File: src/rtl/cdc_rd_arbiter_pkg.sv
// Shared definitions for the CDC read arbiter: FSM encoding, width constants, round-robin step.
package cdc_rd_arbiter_pkg;

  typedef enum logic {
    ST_IDLE  = 1'b0,
    ST_GRANT = 1'b1
  } arb_state_e;

  localparam int BEAT_CNT_W = 8;

  function automatic int ch_width(input int num_ch);
    return (num_ch > 1) ? $clog2(num_ch) : 1;
  endfunction

  function automatic int rr_next(input int idx, input int num_ch);
    return (idx + 1) % num_ch;
  endfunction

endpackage

File: src/rtl/cdc_rd_arbiter_rr_sel.sv
// Round-robin channel selector, purely combinational: searches upward from ptr+1.
// With prioEn, channel 0 wins outright and the others rotate among themselves.
module cdc_rd_arbiter_rr_sel
  import cdc_rd_arbiter_pkg::*;
#(
  parameter int NUM_CH = 4,
  parameter int CH_W   = ch_width(NUM_CH)
) (
  input  logic [NUM_CH-1:0] req,
  input  logic [CH_W-1:0]   ptr,
  input  logic              prioEn,
  output logic [CH_W-1:0]   grant,
  output logic              found
);

  logic [NUM_CH-1:0] req_rr;
  int                cand;

  always_comb begin
    req_rr = req;
    grant  = '0;
    found  = 1'b0;
    cand   = int'(ptr);
    if (prioEn) begin
      req_rr[0] = 1'b0;
      found     = req[0];
    end
    for (int k = 0; k < NUM_CH; k++) begin
      cand = rr_next(cand, NUM_CH);
      if (!found && req_rr[cand[CH_W-1:0]]) begin
        found = 1'b1;
        grant = cand[CH_W-1:0];
      end
    end
  end

endmodule

File: src/rtl/cdc_rd_arbiter.sv
// Merges NUM_CH CDC FIFO read channels into one registered beat stream; grant->chReady 1 cycle, beat->outValid 1 cycle.
// Stalls on !outReady while holding the output beat; channel 0 priority when CDC_RD_ARB_PRIO_EN is defined.
module cdc_rd_arbiter
  import cdc_rd_arbiter_pkg::*;
#(
  parameter int  NUM_CH     = 4,
  parameter int  DATA_WIDTH = 32,
  parameter int  MAX_BURST  = 8,
  parameter int  FAMILY     = 16,
  localparam int CH_W       = ch_width(NUM_CH)
) (
  input  logic                         clk,
  input  logic                         rst,
  input  logic                         terminate,
  input  logic [NUM_CH-1:0]            chValid,
  input  logic [NUM_CH*DATA_WIDTH-1:0] chData,
  input  logic [NUM_CH-1:0]            chLast,
  output logic [NUM_CH-1:0]            chReady,
  output logic                         outValid,
  output logic [DATA_WIDTH-1:0]        outData,
  output logic                         outLast,
  output logic [CH_W-1:0]              outCh,
  input  logic                         outReady,
  output logic                         busy
);

  if (NUM_CH < 2 || NUM_CH > 8 || MAX_BURST < 1 || MAX_BURST > 255 || FAMILY < 0) begin : g_param_check
    $error("cdc_rd_arbiter: parameter out of legal range");
  end

`ifdef CDC_RD_ARB_PRIO_EN
  localparam logic PRIO_EN = 1'b1;
`else
  localparam logic PRIO_EN = 1'b0;
`endif

  arb_state_e             state_q;
  logic [CH_W-1:0]        ptr_q;
  logic [CH_W-1:0]        grant_q;
  logic [BEAT_CNT_W-1:0]  beat_cnt_q;
  logic [BEAT_CNT_W-1:0]  beat_cnt_d;
  logic                   out_valid_q;
  logic [DATA_WIDTH-1:0]  out_data_q;
  logic                   out_last_q;
  logic [CH_W-1:0]        out_ch_q;

  logic [CH_W-1:0]        sel_grant;
  logic                   sel_found;
  logic                   beat_ok;
  logic                   accept;
  logic                   grant_last;
  logic                   burst_end;
  logic [DATA_WIDTH-1:0]  grant_data;

  cdc_rd_arbiter_rr_sel #(
    .NUM_CH (NUM_CH),
    .CH_W   (CH_W)
  ) u_rr_sel (
    .req    (chValid),
    .ptr    (ptr_q),
    .prioEn (PRIO_EN),
    .grant  (sel_grant),
    .found  (sel_found)
  );

  // rst gates chReady so an abandoned burst never pulls another beat during reset.
  assign beat_ok    = (state_q == ST_GRANT) & (!out_valid_q | outReady) & !terminate & rst;
  assign accept     = chValid[grant_q] & beat_ok;
  assign grant_last = chLast[grant_q];
  assign grant_data = chData[int'(grant_q)*DATA_WIDTH +: DATA_WIDTH];
  assign burst_end  = grant_last | (beat_cnt_q == BEAT_CNT_W'(MAX_BURST - 1));
  assign beat_cnt_d = beat_cnt_q + BEAT_CNT_W'(1);

  always_comb begin
    chReady          = '0;
    chReady[grant_q] = beat_ok;
  end

  always_ff @(posedge clk) begin
    if (!rst) begin
      state_q     <= ST_IDLE;
      ptr_q       <= CH_W'(NUM_CH - 1);
      grant_q     <= '0;
      beat_cnt_q  <= '0;
      out_valid_q <= 1'b0;
      out_data_q  <= '0;
      out_last_q  <= 1'b0;
      out_ch_q    <= '0;
    end else if (terminate) begin
      state_q     <= ST_IDLE;
      out_valid_q <= 1'b0;
      beat_cnt_q  <= '0;
    end else begin
      if (accept) begin
        out_valid_q <= 1'b1;
        out_data_q  <= grant_data;
        out_last_q  <= grant_last;
        out_ch_q    <= grant_q;
      end else if (outReady) begin
        out_valid_q <= 1'b0;
      end
      case (state_q)
        ST_IDLE: begin
          if (sel_found) begin
            state_q    <= ST_GRANT;
            grant_q    <= sel_grant;
            beat_cnt_q <= '0;
            // A priority win by channel 0 must not disturb the rotation of the others.
            if (!(PRIO_EN && sel_grant == '0)) ptr_q <= sel_grant;
          end
        end
        ST_GRANT: begin
          if (accept) begin
            beat_cnt_q <= beat_cnt_d;
            if (burst_end) state_q <= ST_IDLE;
          end
        end
        default: state_q <= ST_IDLE;
      endcase
    end
  end

  assign outValid = out_valid_q;
  assign outData  = out_data_q;
  assign outLast  = out_last_q;
  assign outCh    = out_ch_q;
  assign busy     = (state_q == ST_GRANT);

endmodule

File: config.mk
export PLATFORM = asap7
export DESIGN_NAME = cdc_rd_arbiter
export DESIGN_NICKNAME = d
export VERILOG_FILES = /design/src/rtl/cdc_rd_arbiter_pkg.sv /design/src/rtl/cdc_rd_arbiter_rr_sel.sv /design/src/rtl/cdc_rd_arbiter.sv
export SDC_FILE = /design/constraint.sdc
export NUM_CORES = 1
export LEC_CHECK = 0
export ABC_AREA = 0
export BUFFER_PORTS_ARGS = -buffer_cell BUFx2_ASAP7_75t_R
export CORE_ASPECT_RATIO = 1.75
export CORE_MARGIN = 1
export CORE_UTILIZATION = 45
export CORNER = BC
export CTS_CLUSTER_DIAMETER = 10
export DETAILED_ROUTE_END_ITERATION = 8
export PLACE_DENSITY = 0.85
export SLEW_MARGIN = 30
export SYNTH_ARGS = -nofsm -noshare
export SYNTH_HDL_FRONTEND = slang
export SYNTH_SLANG_ARGS = --single-unit
File: constraint.sdc
# times in ps, capacitances in fF
create_clock -name clk -period 198 [get_ports clk]
set_input_delay 59.4 -clock clk [delete_from_list [all_inputs] [get_ports clk]]
set_output_delay 59.4 -clock clk [all_outputs]
set_load 1 [all_outputs]
## Word level (Yosys, flattened, before mapping)

Cells that the tools add are included.

- Shift operators: 1
- Eq/ne operators: 3
- Multiplexer cells: 31
- Order comparisons: 6
- Bitwise gates (word level): 11
- Add/subtract/negate cells: 5
- Reduce and logical (&&, ||, !) cells: 15

Operators with widths:

| cell | count |
|---|---|
| 128-bit by 8-bit indexed part select with 32-bit output | 1 |
| 1-bit two-way mux | 16 |
| 8-bit two-way mux | 2 |
| 8-bit case mux with 2 select lines | 1 |
| 2-bit by 3-bit < comparator with 1-bit output (second input constant) | 5 |
| 1-bit binary-select mux with 2-bit select | 6 |
| 8-bit by 1-bit adder with 8-bit output (second input constant) | 1 |
| 8-bit by 3-bit equality test with 1-bit output (second input constant) | 1 |
| 2-bit two-way mux | 4 |
| 1-bit logical NOT | 5 |
| 2-bit adder (second input constant) | 2 |
| 3-bit by 2-bit adder with 4-bit output (second input constant) | 1 |
| 1-bit bitwise AND | 4 |
| 4-bit bitwise AND | 1 |
| 1-bit logical AND | 4 |
| 2-bit AND reduction | 2 |
| 2-bit OR reduction | 2 |
| 1-bit inverter | 3 |
| 3-bit AND reduction | 1 |
| 2-bit by 1-bit adder with 2-bit output (second input constant) | 1 |
| 1-bit demux with 2-bit select | 1 |
| 2-bit by 1-bit >= comparator with 1-bit output (second input constant) | 1 |
| 2-bit by 1-bit inequality test with 1-bit output (second input constant) | 1 |
| 2-bit inequality test (second input constant) | 1 |
| 4 further kinds | 5 |

- Output and inout bits: 41
- Flip-flop bits (word level): 49
- Logic and storage cells: 80
- Bits of input ports: 140

## Depth between registers and ports, before layout

Gate-level depths: netlist of the first run.

- Depth after elaboration: 16
- Depth in mapped cells: 7
- Mapped depth without buffers: 5

## By module

From an unflattened synthesis of the first run, not the netlist that was laid out.

- Cells, all modules: 508
- Area total of the unflattened synthesis: 55.200 sq um

Modules (own cells, without submodules):

| module | sequential area each (sq um) | area an instance (sq um) | times used | cells each |
|---|---|---|---|---|
| cdc_rd_arbiter | 14.288 | 50.811 | 1 | 464 |
| cdc_rd_arbiter_rr_sel | 0.000 | 4.389 | 1 | 44 |

## Worst setup path before layout of the first run

Ideal clock, no wire load.

- Path type: in2reg
- Start point: in outReady
- End point: reg beat_cnt_q[7]
- Path buffers: 1
- Data arrival time: 194.7 ps
- Setup time: 14.0 ps
- Slack: -10.8 ps
- Stages: 6
- Data required time: 184.0 ps
- Cells stage by stage: NOR2x1 OR4x2 OR3x1 BUFx6f OR5x1 NAND3x1

- Word-level cells in the longest chain between the ends: 7

RTL lines:

| element | line | source |
|---|---|---|
| start: declaration | cdc_rd_arbiter.sv:23 | `input logic outReady,` |
| 1-bit OR | cdc_rd_arbiter.sv:67 | `assign beat_ok = (state_q == ST_GRANT) & (!out_valid_q \| outReady) & !terminate & rst;` |
| 1-bit bitwise AND (3 in series) | cdc_rd_arbiter.sv:67 |  |
| 1-bit bitwise AND | cdc_rd_arbiter.sv:68 | `assign accept = chValid[grant_q] & beat_ok;` |
| 2-bit by 1-bit inequality test with 1-bit output (no source line) | - |  |
| 2-bit AND reduction (no source line) | - |  |
| end signal: assignment | cdc_rd_arbiter.sv:114 | `beat_cnt_q <= beat_cnt_d;` |
| end: declaration | cdc_rd_arbiter.sv:40 | `logic [BEAT_CNT_W-1:0] beat_cnt_q;` |

Every way passes these cells.
A chain may end at the register's enable or synchronous reset.

## Worst setup path in the final report of the first run

- Start point: reg grant_q[0]
- End point: out chReady[1]

- Word-level cells in the longest chain between the ends: 5
- Elaborated cells on any way between the ends: 6
- Those cells by class: 2 x order compare; 2 x mux; 1 x bitwise; 1 x reduce/logical

RTL lines:

| element | line | source |
|---|---|---|
| start: declaration | cdc_rd_arbiter.sv:39 | `logic [CH_W-1:0] grant_q;` |
| start signal: assignment | cdc_rd_arbiter.sv:106 | `grant_q <= sel_grant;` |
| 2-bit by 3-bit < comparator with 1-bit output (not written as such) / 2-bit by 1-bit >= comparator with 1-bit output (equally long branches) | cdc_rd_arbiter.sv:76 | `chReady[grant_q] = beat_ok;` |
| 1-bit logical AND (not written as such) | cdc_rd_arbiter.sv:76 |  |
| 1-bit two-way mux (not written as such) | cdc_rd_arbiter.sv:76 |  |
| 1-bit demux with 2-bit select (*) | cdc_rd_arbiter.sv:76 |  |
| 4-bit bitwise AND (no source line) (*) | - |  |
| end: declaration | cdc_rd_arbiter.sv:18 | `output logic [NUM_CH-1:0] chReady,` |

Mark *: on every way between the ends. The rest lies on a longest branch, timed or not.

==> summary.txt, run 1 <==
Run status
  • Status: complete, but fails checks
  • Failing checks: negative setup slack

Clock network
  • Total CTS buffers: 5
  • Cts hold-fix bufs: 0
  • Clk pin slew, worst setup/hold paths: 20 ps
  • Clock sink count: 49
  • Clock tree from TritonCTS: done
  • Max Root-Sink Buffers: 2
  • Clock latency on the worst-skew pair: 43 ps
  • H-tree depth: 2
  • Root buffer cell: BUFx4

Logic synthesis
  • Complex-gate fraction of the synthesized area: 36.0%
  • Most used flip-flop cell after synthesis: DFFHQNx1
  • Simple-gate share of the synthesized area: 20.5%
  • Ys Warns: 1
  • Register area share after synthesis: 27.1%
  • #FFs+latches synth: 49
  • Fraction of registers with async set or reset after synthesis: 0%
  • Count leader, synth: INVx1
  • Mapped Area: 52.8 µm²
  • Adder-cell area share of the yosys netlist: 0%
  • Largest family of logic cells by synthesized area: compound AO/OA/AOI/OAI gates
  • Cell taking the most area after synthesis: DFFHQNx1
  • Synth Instances: 487
  • Syn Nets: 627
  • Area contributors post-synth: DFFHQNx1, OA211x2, NAND2x1, INVx1, OAI21x1
  • Most frequent cells after synthesis: INVx1, OA211x2, NAND2x1
  • Synth unique cells: 32
  • XOR/XNOR Fraction of Synth Area: 0.304%
  • Mean Syn Cell Area: 0.108 µm²
  • Proportion of netlist area held by the largest area contributor: 27.1%

STA
  • Tcrit/Tclk final: 123%
  • Fin crit period: 243 ps
  • Final total negative setup slack: -253 ps
  • WHS: 40.1 ps
  • RSZ-0062 raised after global routing: true
  • Final slew viol count: 0
  • Setup WS post-layout: -44.7 ps
  • Worst clock skew: 2.64 ps
  • Peak Freq: 4120 MHz
  • Hold violation count in the final report: 0
  • Slew @ Worst Pin: 62.6 ps
  • Slew HR: 80.4%
  • # setup viols final: 29

Pwr
  • P_leak: 48.9 nW
  • Power Density: 12400 mW/mm²
  • Tot Pwr: 907 µW
  • Peak supply drop: 4.59 mV

Setup path
  • Critical path arrival: 183 ps
  • Startpoint Class: register
  • Crit Path Category: reg -> out
  • CP cell instances: INVx1 -> BUFx5 -> AND3x1 -> BUFx3
  • WP data required: 139 ps
  • Crit-path max FO: 36
  • CP endpoint kind: primary output
  • Critical-path top delay cell: DFFHQNx1
  • Slowest stage delay, CP: 47 ps

Layout
  • Area of the multi-input gates: 30.1 µm²
  • Diode count: 0
  • Fin nets: 837
  • Sequential cell area: 14.3 µm²
  • Design area: 73.1 µm²
  • Synthesis-to-layout area growth: 38.5%
  • Fill cells: 607
  • Share of cells above drive strength 1: 53.0%
  • Non-filler instance count after layout: 802

Die
  • Row count: 52
  • Starting density of the core: 46.1%
  • Die ar.: 166 µm²
  • I/O pin cnt: 181
  • Core Region: 114 µm²
  • Die W: 10.2 µm
  • Die height: 16.3 µm

Global routing
  • First-pass GRT wire length: 2.21 mm
  • Total GRT Usage: 10.4%
  • Largest net degree at the start of global routing: 44
  • Gr ovfl total: 0
  • Number of global-route vias before repair: 5126

Detailed routing
  • Via/cell ratio: 6.36
  • Remaining DRCs: 0
  • Detailed-routed wire length on M4: 149 µm
  • First-pass DRT Iterations: 4
  • Wl on M2: 409 µm
  • DRC marker count from the first detailed-route iteration: 111
  • Routed WL: 1.43 mm
  • Post-DR wirelength/cell: 1.78 µm
  • Antenna-violating nets left: 0
  • Via Count: 5103
  • WL M3: 758 µm

Place
  • Placed cells: 779
  • I/O Buffers: 180
  • Placed inst area: 70.0 µm²
  • Dpl hpwl: 1.15 mm
  • Placer Congestion: 0.607

Flow run
  • Max cap viols: 0

Hold path
  • Min-delay worst type: in -> reg
final timing paths:
path / from / endpoint / slack [ps] / cells after the start
hold / removal: outReady / outValid / 40 / 3
hold reg to reg: beat_cnt_q[7] / beat_cnt_q[7] / 52 / 2
setup / recovery: grant_q[0] / chReady[1] / -45 / 4
setup reg to reg: grant_q[1] / beat_cnt_q[7] / -8 / 7
layout make-up:
| cell class | count | area share, % |
|---|---|---|
| clock buffers | 8 | 0.997 |
| multi-input cells | 281 | 41.2 |
| repair buffers | 238 | 26.7 |
| flip-flops and latches | 49 | 19.6 |
| well taps | 104 | 4.15 |
| inverters | 122 | 7.32 |
placed cells by master, fill, tap and decap left out, drive strengths merged, types with 4 or more instances in the layout:
cell type  instances
AND2               4
AND3              10
AOI21              5
BUF              246
DFFHQN            49
INV              122
NAND2             75
NOR2               5
OA21               8
OA211            105
OAI21             34
OR3                8
OR4                7
through the flow:
stage	setup slack, ps	util (%)
floorplan	-3.00	-
global placement	-29.0	61.2
detailed placement	-31.4	61.2
CTS	-34.2	62.4
global route	-38.5	63.9
finish	-44.7	63.9
repair_timing:
| item | CTS | global route |
|---|---|---|
| gates cloned | 0 | 7 |
| gates resized for setup | 14 | 13 |
| setup endpoints to repair | 4 | 43 |
| setup buffers | 4 | 8 |
| pin swaps | 6 | 4 |
metal layers:
| metal | global-route usage, % | share of wire (%) |
|---|---|---|
| M2 | 17.9 | 29 |
| M3 | 23.5 | 53 |
| M4 | 3.87 | 10 |
| M5 | 4.59 | 7.6 |
| M6 | 0 | 0 |
| M7 | 0 | 0 |
worst max-delay path, delay by kind of cell (launching register included):
| kind | cells | cell delay [ps] |
|---|---|---|
| buffers and inverters | 3 | 49 |
| AND/OR/NAND/NOR | 1 | 27 |
| flip-flops | 1 | 47 |
where the power goes:
part	total, mW	internal (mW)	switching (mW)
sequential	0.393	0.387	0.00598
clock	0.196	0.0802	0.115
combinational	0.319	0.174	0.144
state kept, by name (all words and copies together) (netlist names):
register,cells
outValid,1
beat_cnt_q,8
outLast,1
outCh,2
grant_q,2
ptr_q,2
busy,1
outData,32
logic make-up (layout without fill, tap and decap cells):
group / Yosys count / after routing
compound gates: 162 / 162
simple gates: 117 / 118
flops: 49 / 49
buf+inv: 158 / 368
xor+xnor: 1 / 1
Note: power is estimated with default switching activity, not from simulation.
==> run 2, diff against run 1 <==
==> constraint.sdc (replaced) <==
# times in ps, capacitances in fF
create_clock -name clk -period 198 [get_ports clk]
set_input_delay 19.8 -clock clk [delete_from_list [all_inputs] [get_ports clk]]
set_output_delay 19.8 -clock clk [all_outputs]
set_load 1 [all_outputs]
==> summary.txt, run 2 (synthesis results as in run 1) <==
STA
  • # setup viols final: 12 (-59%)
  • Tcrit/Tclk final: 105% (-18 points)
  • Slew @ Worst Pin: 116 ps (+53.5 ps)
  • RSZ-0062 raised after global routing: true
  • Final total negative setup slack: -31.3 ps (+222 ps)
  • Setup WS post-layout: -9.56 ps (+35.1 ps)
  • Peak Freq: 4820 MHz (+17%)
  • WHS: 2.57 ps (-37.5 ps)
  • Final slew viol count: 0 (unchanged)
  • Worst clock skew: 3.03 ps (+0.393 ps)
  • Fin crit period: 208 ps (-35.1 ps)
  • Hold violation count in the final report: 0 (unchanged)
  • Slew HR: 63.7% (-17 points)

Run status
  • Status: complete, but fails checks
  • Failing checks: negative setup slack

Place
  • I/O Buffers: 180 (unchanged)
  • Placed inst area: 67.9 µm² (-3.0%)
  • Placer Congestion: 0.604 (-0.53%)
  • Place WS: -2.92 ps (+28.5 ps)
  • Placed cells: 755 (-3.1%)
  • Dpl hpwl: 1.10 mm (-4.8%)

Setup path
  • Startpoint Class: register
  • CP startpoint: outValid
  • Crit Path Category: reg -> out
  • WP data required: 178 ps (+40 ps)
  • Crit-path max FO: 2 (-94%)
  • Reg-to-Reg Start: grant_q[1]
  • Critical path arrival: 188 ps (+4 ps)
  • CP endpoint kind: primary output

Pwr
  • Tot Pwr: 923 µW (+1.7%)
  • P_leak: 47.0 nW (-4.0%)
  • Peak supply drop: 5.35 mV (+17%)
  • Power Density: 13000 mW/mm² (+4.7%)

Die
  • Core Region: 114 µm² (unchanged)
  • Die ar.: 166 µm² (unchanged)
  • Row count: 52 (unchanged)
  • Die W: 10.2 µm (unchanged)
  • Die height: 16.3 µm (unchanged)
  • I/O pin cnt: 181 (unchanged)
  • Starting density of the core: 46.1% (unchanged)

Detailed routing
  • Antenna-violating nets left: 0 (unchanged)
  • Via/cell ratio: 6.38 (+0.32%)
  • Remaining DRCs: 0 (unchanged)
  • Routed WL: 1.39 mm (-2.4%)
  • Via Count: 4966 (-2.7%)
  • First-pass DRT Iterations: 4 (unchanged)
  • Post-DR wirelength/cell: 1.79 µm (+0.63%)
  • DRC marker count from the first detailed-route iteration: 75 (-32%)

Clock network
  • Clock tree from TritonCTS: done
  • Max Root-Sink Buffers: 2 (unchanged)
  • Root buffer cell: BUFx4
  • Clk pin slew, worst setup/hold paths: 21 ps (about the same)
  • Clock latency on the worst-skew pair: 44 ps (about the same)
  • Total CTS buffers: 5 (unchanged)
  • Clock sink count: 49 (unchanged)
  • H-tree depth: 2 (unchanged)

Layout
  • Max reg flops: 32 (unchanged)
  • Most frequent cells in the layout: BUFx2, INVx1, OA211x2, NAND2x1, DFFHQNx1
  • Share of cells above drive strength 1: 51.8% (-1.2 points)
  • Non-filler instance count after layout: 778 (-3.0%)
  • Fin nets: 813 (-2.9%)
  • Final core occ: 62.1% (-1.8 points)
  • Commonest non-fill, non-tap cell in the layout: BUFx2
  • Synthesis-to-layout area growth: 34.7%
  • Design area: 71.1 µm² (-2.8%)
  • Diode count: 0 (unchanged)

Hold path
  • Hold Crit Start: outReady
  • Min-delay worst type: in -> reg

Global routing
  • Gr ovfl total: 0 (unchanged)
  • Largest net degree at the start of global routing: 73 (+66%)
  • Number of global-route vias before repair: 4948 (-3.5%)
  • First-pass GRT wire length: 2.14 mm (-3.3%)
  • Total GRT Usage: 10.1% (-0.28 points)

Flow run
  • Max cap viols: 0 (unchanged)
[run 2: changes by cell type in the layout (fill, tap and decap cells not counted), moves of 2 or more]
cell,change
BUFx4f,+2
BUFx6f,-5
BUFx2,-3
BUFx3,-20
INVx3,+2
[run 2: area by class of cell]
type                       instances  area [µm²]
fill                             624        43.4
multi-input combinational        280        30.1
timing repair buffer             215        17.3
sequential                        49        14.3
inverter                         122        5.41
tap                              104        3.03
clock buffer                       6       0.744
clock inverter                     2       0.146
[run 2: final timing paths]
check | endpoint | slack [ps] | depth (start not counted)
setup / recovery | chReady[3] | -10 | 6
hold / removal | outValid | 3 | 3
setup reg to reg | beat_cnt_q[2] | -6 | 7
hold reg to reg | outData[28] | 52 | 2
[run 2: report_power, final]
part	total [mW]	internal (mW)	leakage, nW	switching (mW)
registers	0.393	0.386	8.09	0.00656
clock network	0.231	0.101	0.707	0.130
logic	0.299	0.161	38.2	0.138
[run 2: timing repair]
item                                   in CTS  in global routing
setup buffers                               5                  6
gates resized for setup                    10                  8
setup endpoints to repair                   6                 23
hold buffers                                2                  0
pin swaps                                   5                  4
gates cloned                                0                  2
endpoints found under the hold margin       2                  0
[run 2: layer usage]
| layer | track usage [%] | part of all wire [%] | routed length (µm) | vias to the layer above |
|---|---|---|---|---|
| M2 | 16.8 | 28 | 392 | 2509 |
| M7 | 0 | 0 | 0 | - |
| M6 | 0 | 0 | 0 | 0 |
| M3 | 22.4 | 52 | 728 | 343 |
| M4 | 4.82 | 11 | 156 | 114 |
| M5 | 4.76 | 8.2 | 114 | 0 |
| M1 | - | - | - | 2000 |
[run 2: critical path, stage by stage, from the launching register on]
cell and delay, ps:
DFFHQNx1 44, NOR2x1 13, OR4x2 33, BUFx3 15, OR3x1 21, INVx1 7, BUFx3 12
==> run 3, diff against run 2 <==
--- a/config.mk
+++ b/config.mk
@@ -7,6 +7,7 @@
 export LEC_CHECK = 0
 export ABC_AREA = 0
 export BUFFER_PORTS_ARGS = -buffer_cell BUFx2_ASAP7_75t_R
+export CAP_MARGIN = 20
 export CORE_ASPECT_RATIO = 1.75
 export CORE_MARGIN = 1
 export CORE_UTILIZATION = 45
@@ -18,3 +19,4 @@
 export SYNTH_ARGS = -nofsm -noshare
 export SYNTH_HDL_FRONTEND = slang
 export SYNTH_SLANG_ARGS = --single-unit
+export TNS_END_PERCENT = 10
==> summary.txt, run 3 (synthesis results as in run 1) <==
Clock network
  • Root buffer cell: BUFx4
  • Clock tree from TritonCTS: done
  • Max Root-Sink Buffers: 2 (unchanged)
  • Clock sink count: 49 (unchanged)
  • H-tree depth: 2 (unchanged)
  • Clock latency on the worst-skew pair: 45 ps (about the same)
  • Total CTS buffers: 5 (unchanged)
  • Clk pin slew, worst setup/hold paths: 20 ps (about the same)

Die
  • Die W: 10.2 µm (unchanged)
  • Core Region: 114 µm² (unchanged)
  • Row count: 52 (unchanged)
  • Starting density of the core: 46.1% (unchanged)
  • Die ar.: 166 µm² (unchanged)
  • Die height: 16.3 µm (unchanged)
  • I/O pin cnt: 181 (unchanged)

Layout
  • Final core occ: 61.0% (-1.1 points)
  • Commonest non-fill, non-tap cell in the layout: BUFx2
  • Most frequent cells in the layout: BUFx2, INVx1, OA211x2, NAND2x1, DFFHQNx1
  • Diode count: 0 (unchanged)
  • Share of cells above drive strength 1: 51.1% (-0.73 points)
  • Design area: 69.8 µm² (-1.8%)
  • Non-filler instance count after layout: 770 (-1.0%)
  • Synthesis-to-layout area growth: 32.3%
  • Fin nets: 805 (-0.98%)
  • Max reg flops: 32 (unchanged)

Place
  • Placer Congestion: 0.604 (unchanged)
  • Dpl hpwl: 1.10 mm (unchanged)
  • Placed cells: 755 (unchanged)
  • I/O Buffers: 180 (unchanged)
  • Placed inst area: 67.9 µm² (unchanged)

Setup path
  • Crit Path Category: reg -> out
  • Crit-path max FO: 2 (unchanged)
  • Critical-path top delay cell: DFFHQNx1
  • R2r setup slk: -6 ps (about the same)
  • CP cell instances: NOR2x1 -> OR4x2 -> BUFx3 -> OR3x1 -> INVx1 -> BUFx3
  • Critical path's top delay family: simple AND/OR/NAND/NOR gates
  • Worst R2R End: beat_cnt_q[2]
  • Reg-to-Reg Start: grant_q[1]
  • Critical Path Most Common Cell: BUFx3
  • Startpoint Class: register
  • Critical path buffer and inverter count: 3 (unchanged)
  • FF-to-FF path depth: 7 (unchanged)
  • Slowest stage delay, CP: 44 ps (about the same)
  • WP data required: 178 ps (about the same)
  • Critical path arrival: 188 ps (about the same)
  • CP endpoint kind: primary output

Detailed routing
  • First-pass DRT Iterations: 4 (unchanged)
  • Via Count: 4885 (-1.6%)
  • Antenna-violating nets left: 0 (unchanged)
  • Wl on M2: 383 µm (-2.3%)
  • Post-DR wirelength/cell: 1.75 µm (-1.9%)
  • Detailed-routed wire length on M4: 152 µm (-2.6%)
  • Remaining DRCs: 0 (unchanged)
  • WL M3: 696 µm (-4.4%)
  • DRC marker count from the first detailed-route iteration: 81 (+8.0%)
  • Routed WL: 1.35 mm (-2.9%)
  • Via/cell ratio: 6.34 (-0.61%)

STA
  • Worst clock skew: 3.59 ps (+0.555 ps)
  • Final slew viol count: 0 (unchanged)
  • Slew @ Worst Pin: 108 ps (-7.97 ps)
  • Peak Freq: 4810 MHz (about the same)
  • Final total negative setup slack: -36.2 ps (-4.90 ps)
  • Setup WS post-layout: -9.74 ps (-0.172 ps)
  • Fin crit period: 208 ps (+0.172 ps)
  • RSZ-0062 raised after global routing: true
  • Hold violation count in the final report: 0 (unchanged)
  • Tcrit/Tclk final: 105% (about the same)
  • Slew HR: 66.2% (+2.5 points)
  • # setup viols final: 14 (+2)

Hold path
  • Hold path depth: 3 (unchanged)
  • Min-delay worst type: in -> reg
  • Hold Crit Start: outReady
  • Hold Path End: outValid

Global routing
  • First-pass GRT wire length: 2.13 mm (-0.33%)
  • Gr ovfl total: 0 (unchanged)
  • Largest net degree at the start of global routing: 73 (unchanged)
  • Number of global-route vias before repair: 4938 (-0.20%)
  • Total GRT Usage: 10.0% (-0.047 points)

Pwr
  • Tot Pwr: 917 µW (-0.68%)
  • Peak supply drop: 5.32 mV (-0.69%)
  • P_leak: 45.4 nW (-3.4%)
  • Power Density: 13100 mW/mm² (+1.1%)

Flow run
  • Max cap viols: 0 (unchanged)

Run status
  • Failing checks: negative setup slack
  • Status: complete, but fails checks
[run 3: where the power goes]
group / leakage [nW] / switching, mW / total (mW) / internal (mW)
clock network: 0.707 / 0.130 / 0.230 / 0.101
logic: 36.6 / 0.136 / 0.294 / 0.157
registers: 8.09 / 0.00655 / 0.393 / 0.386
total: 45.4 / 0.273 / 0.917 / 0.644
[run 3: what timing repair did]
item / 4_1_cts / 5_1_grt
hold buffers: 2 / 0
resized for setup: 10 / 2
pin swaps: 6 / 1
setup buffers: 3 / 2
cloned: 0 / 0
hold endpoints to repair: 2 / 0
endpoints found under the setup margin: 6 / 27
[run 3: metal layers]
metal / track usage [%] / share of wire (%) / vias to the layer above
M1: - / - / 1984
M2: 16.8 / 28 / 2454
M3: 22.1 / 52 / 332
M4: 4.85 / 11 / 115
M5: 4.89 / 8.7 / 0
M6: 0 / 0 / 0
M7: 0 / 0 / -
[run 3: how the worst max path moves through the flow]
| stage | start | cells after the start | to |
|---|---|---|---|
| 2_1_floorplan | outValid | 6 | beat_cnt_q[7] |
| 3_5_place_dp | grant_q[1] | 6 | beat_cnt_q[7] |
| 3_3_place_gp | grant_q[1] | 6 | beat_cnt_q[7] |
| 6_report | outValid | 6 | chReady[3] |
| 5_1_grt | outValid | 6 | chReady[3] |
| 4_1_cts | outValid | 6 | chReady[3] |
[run 3: worst register-to-register path: stages (launching register included)]
cell and delay (ps):
DFFHQNx3 58, NAND2x1 8, OA211x2 31, BUFx3 17, OR3x1 26, BUFx6f 20, OR3x1 24, AOI21x1 9
[run 3: metrics by stage]
stage	hold slack (ps)	worst slack (ps)
after global placement	42.5	0.754
final	2.47	-9.74
after detailed placement	42.7	-2.92
after floorplan	25.9	2.39
after CTS	1.01	-8.87
after global routing	0.597	-14.9
[run 3: final cells by class]
| type | instances | area (µm²) |
|---|---|---|
| flip-flops and latches | 49 | 14.3 |
| inverters | 122 | 5.41 |
| multi-input cells | 280 | 30.1 |
| repair buffers | 207 | 16.1 |
| fillers | 627 | 44.7 |
| well taps | 104 | 3.03 |
| clock inverters | 2 | 0.146 |
| clock buffers | 6 | 0.744 |
